<file path="src/rtl/game_pkg.sv">
// Shared game types and constants.
//   state_e         : round state machine encoding
//   HEALTH_W/DMG_W  : health and damage widths
//   FULL_HEALTH_DEFAULT : default full-health load value
//   P1/P2           : player index constants (also round-robin pointer values)
//   sat_sub         : saturating health minus damage
package game_pkg;

  typedef enum logic [1:0] {
    ST_IDLE     = 2'd0,
    ST_FIGHT    = 2'd1,
    ST_KO_DRAIN = 2'd2,
    ST_DONE     = 2'd3
  } state_e;

  localparam int unsigned HEALTH_W            = 9;
  localparam int unsigned DMG_W               = 8;
  localparam int unsigned FULL_HEALTH_DEFAULT = 200;

  localparam logic P1 = 1'b0;
  localparam logic P2 = 1'b1;

  // Clamp to zero when damage meets or exceeds remaining health.
  function automatic logic [HEALTH_W-1:0] sat_sub(input logic [HEALTH_W-1:0] health,
                                                  input logic [DMG_W-1:0]    dmg);
    logic [HEALTH_W-1:0] dmg_ext;
    dmg_ext = HEALTH_W'(dmg);
    return (dmg_ext >= health) ? '0 : (health - dmg_ext);
  endfunction

endpackage

</file>
<file path="src/rtl/tick_divider.sv">
// Free-running divider producing a registered single-cycle pulse every DIV clocks.
//   clk   : system clock
//   reset : synchronous active-high reset, restarts the count
//   tick  : one-cycle pulse, first one DIV cycles after reset release
module tick_divider #(
  parameter int unsigned DIV = 4
) (
  input  logic clk,
  input  logic reset,
  output logic tick
);

  localparam int unsigned CNT_W = (DIV > 1) ? $clog2(DIV) : 1;

  logic [CNT_W-1:0] cnt_q;
  logic             at_top;

  assign at_top = (cnt_q == CNT_W'(DIV - 1));

  // Counter wraps 0..DIV-1; pulse is the registered wrap indication.
  always_ff @(posedge clk) begin
    if (reset) begin
      cnt_q <= '0;
      tick  <= 1'b0;
    end else begin
      tick  <= at_top;
      cnt_q <= at_top ? '0 : (cnt_q + CNT_W'(1));
    end
  end

endmodule

</file>
<file path="src/rtl/health_manager.sv">
// Owns both fighters' health, arbitrates hit requests, applies saturating
// damage one hit per cycle, generates the bar animation tick and runs the
// round state machine (IDLE, FIGHT, KO_DRAIN, DONE).
//   clk, reset        : clock, synchronous active-high reset
//   round_start       : starts a round from IDLE or DONE
//   hit_req[1:0]      : bit0 P1 hits P2, bit1 P2 hits P1; held until acked
//   dmg_p1, dmg_p2    : damage carried by each player's hit
//   hit_ack[1:0]      : one-cycle grant pulse
//   p1_health, p2_health : current health values
//   drop_tick         : animation pulse every DROP_DIV cycles
//   ko[1:0]           : sticky KO flags (bit0 P1, bit1 P2)
//   fighting, round_done : state indications
module health_manager
  import game_pkg::*;
#(
  parameter int unsigned FULL_HEALTH   = FULL_HEALTH_DEFAULT,
  parameter int unsigned DROP_DIV      = 250000,
  parameter int unsigned KO_HOLD_TICKS = 200
) (
  input  logic                clk,
  input  logic                reset,
  input  logic                round_start,
  input  logic [1:0]          hit_req,
  input  logic [DMG_W-1:0]    dmg_p1,
  input  logic [DMG_W-1:0]    dmg_p2,
  output logic [1:0]          hit_ack,
  output logic [HEALTH_W-1:0] p1_health,
  output logic [HEALTH_W-1:0] p2_health,
  output logic                drop_tick,
  output logic [1:0]          ko,
  output logic                fighting,
  output logic                round_done
);

  localparam int unsigned KO_CNT_W = (KO_HOLD_TICKS > 1) ? $clog2(KO_HOLD_TICKS) : 1;

  state_e               state_q, state_d;
  logic                 rr_q;
  logic [KO_CNT_W-1:0]  ko_cnt_q;
  logic [1:0]           grant_c;
  logic                 dual_c;
  logic                 apply_c;
  logic                 reload_c;
  logic                 ko_hit_c;
  logic                 drain_end_c;
  logic [HEALTH_W-1:0]  p1_next_c, p2_next_c;

  tick_divider #(
    .DIV (DROP_DIV)
  ) u_drop_div (
    .clk   (clk),
    .reset (reset),
    .tick  (drop_tick)
  );

  // Arbiter: single requester wins outright, dual requests go to the RR pointer.
  always_comb begin
    grant_c = 2'b00;
    dual_c  = 1'b0;
    case (hit_req)
      2'b01:   grant_c = 2'b01;
      2'b10:   grant_c = 2'b10;
      2'b11: begin
        dual_c  = 1'b1;
        grant_c = (rr_q == P1) ? 2'b01 : 2'b10;
      end
      default: grant_c = 2'b00;
    endcase
  end

  // Damage datapath: P1's hit lands on P2 and vice versa.
  always_comb begin
    p2_next_c   = sat_sub(p2_health, dmg_p1);
    p1_next_c   = sat_sub(p1_health, dmg_p2);
    apply_c     = (state_q == ST_FIGHT);
    ko_hit_c    = apply_c && ((grant_c[0] && (p2_next_c == '0)) ||
                              (grant_c[1] && (p1_next_c == '0)));
    drain_end_c = drop_tick && (ko_cnt_q == KO_CNT_W'(KO_HOLD_TICKS - 1));
  end

  // FSM state register.
  always_ff @(posedge clk) begin
    if (reset) state_q <= ST_IDLE;
    else       state_q <= state_d;
  end

  // FSM next state; reload_c marks a round (re)start.
  always_comb begin
    state_d  = state_q;
    reload_c = 1'b0;
    case (state_q)
      ST_IDLE, ST_DONE: begin
        if (round_start) begin
          state_d  = ST_FIGHT;
          reload_c = 1'b1;
        end
      end
      ST_FIGHT: begin
        if (ko_hit_c) state_d = ST_KO_DRAIN;
      end
      ST_KO_DRAIN: begin
        if (drain_end_c) state_d = ST_DONE;
      end
      default: state_d = ST_IDLE;
    endcase
  end

  // FSM outputs, decoded from the state register only.
  always_comb begin
    fighting   = 1'b0;
    round_done = 1'b0;
    case (state_q)
      ST_FIGHT: fighting   = 1'b1;
      ST_DONE:  round_done = 1'b1;
      default: begin
        fighting   = 1'b0;
        round_done = 1'b0;
      end
    endcase
  end

  // Health, KO flags, acks and pointer. Reload beats any same-cycle hit,
  // which is still acked so the requester is released.
  always_ff @(posedge clk) begin
    if (reset) begin
      p1_health <= HEALTH_W'(FULL_HEALTH);
      p2_health <= HEALTH_W'(FULL_HEALTH);
      hit_ack   <= 2'b00;
      ko        <= 2'b00;
      rr_q      <= P1;
    end else begin
      hit_ack <= grant_c;
      if (reload_c) begin
        p1_health <= HEALTH_W'(FULL_HEALTH);
        p2_health <= HEALTH_W'(FULL_HEALTH);
        ko        <= 2'b00;
        rr_q      <= P1;
      end else begin
        if (dual_c) rr_q <= (rr_q == P1) ? P2 : P1;
        if (apply_c && grant_c[0]) begin
          p2_health <= p2_next_c;
          if (p2_next_c == '0) ko[1] <= 1'b1;
        end
        if (apply_c && grant_c[1]) begin
          p1_health <= p1_next_c;
          if (p1_next_c == '0) ko[0] <= 1'b1;
        end
      end
    end
  end

  // Counts animation pulses while the KO bar drains.
  always_ff @(posedge clk) begin
    if (reset) begin
      ko_cnt_q <= '0;
    end else if (state_q != ST_KO_DRAIN) begin
      ko_cnt_q <= '0;
    end else if (drop_tick) begin
      ko_cnt_q <= drain_end_c ? '0 : (ko_cnt_q + KO_CNT_W'(1));
    end
  end

endmodule
</file>
<file path="config.mk">
export PLATFORM = asap7
export DESIGN_NAME = health_manager
export DESIGN_NICKNAME = d
export VERILOG_FILES = /design/src/rtl/game_pkg.sv /design/src/rtl/tick_divider.sv /design/src/rtl/health_manager.sv
export SDC_FILE = /design/constraint.sdc
export NUM_CORES = 1
export LEC_CHECK = 0
export BUFFER_PORTS_ARGS = -buffer_cell BUFx2_ASAP7_75t_R
export CORE_MARGIN = 1
export CORE_UTILIZATION = 30
export CORNER = TC
export CTS_CLUSTER_DIAMETER = 30
export DETAILED_ROUTE_END_ITERATION = 7
export PLACE_DENSITY = 0.61
export SLEW_MARGIN = 20
export SYNTH_ARGS = -nofsm -noshare
export SYNTH_HDL_FRONTEND = slang
export SYNTH_HIERARCHICAL = 1
export SYNTH_MINIMUM_KEEP_SIZE = 0
export SYNTH_SLANG_ARGS = --single-unit
</file>
<file path="constraint.sdc">
# times in ps, capacitances in fF
create_clock -name clk -period 1000 [get_ports clk]
set_clock_uncertainty 5 [all_clocks]
set_input_delay 200 -clock clk [delete_from_list [all_inputs] [get_ports clk]]
set_output_delay 200 -clock clk [all_outputs]
set_load 10 [all_outputs]
</file>
==> flow_summary.toml <==
[placed_design]
port_buffers = 45
postPlaceCellArea_um2 = 55.9
place.detailed.hpwl_um = 748
gp_congestion = 0.547
pre_cts_slack_ps = 493

[critical_path]
rr_worst_depth = 7
reg2reg_slack_ps = 646
timing.rr.start = "p1_health[4]"
cp.required_ps = 795
crit_path_start_kind = "register"
critPathKind = "reg -> out"
rr_endpoint = "p1_health[5]"
endpoint_kind = "output port"
cp_max_fo = 7
worstPathArrival_ps = 267

[cells_and_area]
area_growth_pct = 9.56
n_antenna_cell = 0
layout-drive-gt1-share_pct = 41.8
fin_util_pct = 33.5
final_cell_mix = "DFFHQNx1 (52), BUFx2 (46), INVx1 (40), AND2x2 (30), OA21x2 (23)"
final_cell_area_um2 = 56.8
mostFrequentLayoutCell = "DFFHQNx1"
nets = 457

[clocking]
root_buffer = "BUFx4"
numCtsBuffers = 5
cts_tree = "done"
clock_latency_ps = 59
postCtsSetupBuffers = 0
clockBufferDepth = 2
clkTransAtPathRegs_ps = 29
cts_resized = 0
cts_hold_buf = 0
h-tree-depth = 2
cts_sinks = 52

[flow_run]
maxCapViolCount = 0

[synthesis]
synthesis.area_um2 = 51.8
seq_area_frac_synth_pct = 29.3
syn-num-nets = 422
postSynthCellCount = 399
synth-xor-area-share_pct = 9.11
syn_avg_cell_area_um2 = 0.130
synthSimpleGateAreaFrac_pct = 27.8
synth_flop_cell = "DFFHQNx1"
synthAdderAreaFrac_pct = 2.59
synth-compound-area-share_pct = 24.1
synth_comb_area_leader = "simple AND/OR/NAND/NOR gates"
async_reset_ff_share_pct = 0
ys_warn_count = 33
synth_seq_cells = 52
yosysUniqueCellTypes = 47

[floorplanning]
core_area_um2 = 169
die_area_um2 = 229
die_w_um = 15.1
io_pins = 46
start_util_pct = 30.6
dieHeight_um = 15.1
core.rowCount = 48

[sta]
fmax_ghz = 2.12
tns_ps = 0
rsz0062_at_grt = "no"
fin_crit_ps = 472
hold_violations = 0
setup_slack_ps = 528
tightestPinTransition_ps = 100
slew_violations = 0
timing.final.crit_share_pct = 47.2
slew_headroom_pct = 68.6
finalSetupViolCount = 0

[run_status]
status = "completed"

[routing]
ant_nets = 0
vias_per_cell = 6.66
drc = 0
drt_iter0_markers = 115
wirelength_um = 938
drt_first_pass_iters = 4
post_drt_wl_per_cell_um = 1.77
vias = 3534

[pwr]
p_per_area_mw_per_mm2 = 3100
p_leak_nw = 48.9
ir_worst_vdd_v = 0.000699

[worst_hold_path]
hp-class = "reg -> reg"
whs_endpoint = "ko[0]"
min_path_cells = 1
worstHoldStart = "ko[0]"

[global_route]
grt_overflow = 0
grt_max_degree = 16
grt_pass1_vias = 3465
grt_usage_pct = 4.95
grt_pass1_wl_mm = 1.51
## per-stage QoR
| step | power, mW | hold WS, ps | std cells |
|---|---|---|---|
| global placement | 0.144 | 50.0 | 523 |
| CTS | 0.177 | 50.1 | 531 |
| global route | 0.182 | 51.6 | 531 |
| floorplan | 0.137 | 46.5 | 399 |
| detailed placement | 0.145 | 50.5 | 523 |
| finish | 0.176 | 49.1 | 531 |
## worst max path at each step
stage / end / startpoint / slack [ps] / depth (start not counted)
final: fighting / state_q[0] / 528 / 4
after detailed placement: p1_health[5] / dmg_p2[0] / 493 / 9
after floorplan: p2_health[6] / dmg_p1[0] / 538 / 10
after global routing: fighting / state_q[0] / 517 / 4
after global placement: p1_health[5] / dmg_p2[0] / 495 / 9
after CTS: fighting / state_q[0] / 527 / 4
## kinds of logic (layout without fill, tap and decap cells)
kind of cell,after synthesis,in the layout
XOR/XNOR,29,29
adder cells (fa/ha/maj),9,9
buffers and inverters,57,93
AO/OA/AOI/OAI,101,101
flip-flops,52,52
AND/OR/NAND/NOR,151,151
## metal layers
metal  global-route usage (%)  vias up  wire length, um
M2                       11.1     1918              400
M5                       1.40        0               34
M1                          -     1457                -
M6                          0        0                0
M3                       10.3      120              465
M7                          0        -                0
M4                       1.17       39               37
## critical path: stages (launching register included)
cell      delay [ps]
DFFHQNx1          73
INVx1             26
NAND2x1           36
INVx1             27
BUFx2             43
## state kept, by name, summed over array words and instances, names as in the netlist
name              count
ko_cnt_q              8
rr_q                  1
p2_health             9
state_q               2
hit_ack               2
ko                    2
p1_health             9
u_drop_div/tick       1
u_drop_div/cnt_q     18
## cell usage after synthesis (2+ instances only)
library cell,number,area (um^2)
AND3x1,21,1.84
NAND2x1,20,1.75
OA21x2,23,2.35
OR5x1,5,0.583
BUFx2,6,0.437
AO21x1,15,1.31
NAND3x1,2,0.321
OA31x2,2,0.437
AO21x2,2,0.204
DFFHQNx1,52,15.2
AOI21x1,7,0.816
AO221x1,8,1.17
AOI221x1,2,0.408
FAx1,2,0.408
NOR2x1,14,1.22
AND3x2,2,0.204
MAJx2,6,0.787
AOI211x1,4,0.700
XNOR2x1,4,0.700
AO31x2,3,0.700
OR4x1,13,1.33
INVx1,40,1.75
AND2x2,30,2.62
OR3x1,14,1.22
NOR3x1,2,0.321
XOR2x2,14,2.25
BUFx6f,10,1.46
XNOR2x2,10,1.60
AND4x1,3,0.306
OA211x2,11,1.28
OAI21x1,14,1.63
AND5x1,3,0.350
AO22x1,5,0.656
OR2x2,17,1.49
## final cells by class
class / instances / area, um^2
Clock buffer: 7 / 0.787
Clock inverter: 1 / 0.0729
Fill cell: 801 / 113
Inverter: 40 / 1.75
Multi-Input combinational cell: 290 / 32.9
Sequential cell: 52 / 15.2
Tap cell: 96 / 2.80
Timing Repair Buffer: 45 / 3.28
## power by group
| part | internal, mW | total, mW | switching (mW) | leakage [nW] |
|---|---|---|---|---|
| logic | 0.0291 | 0.0684 | 0.0392 | 36.5 |
| registers | 0.0674 | 0.0734 | 0.00599 | 11.4 |
| clock network | 0.0147 | 0.0341 | 0.0194 | 1.05 |
| total | 0.111 | 0.176 | 0.0646 | 48.9 |
Power figures use the tool's default switching activity.
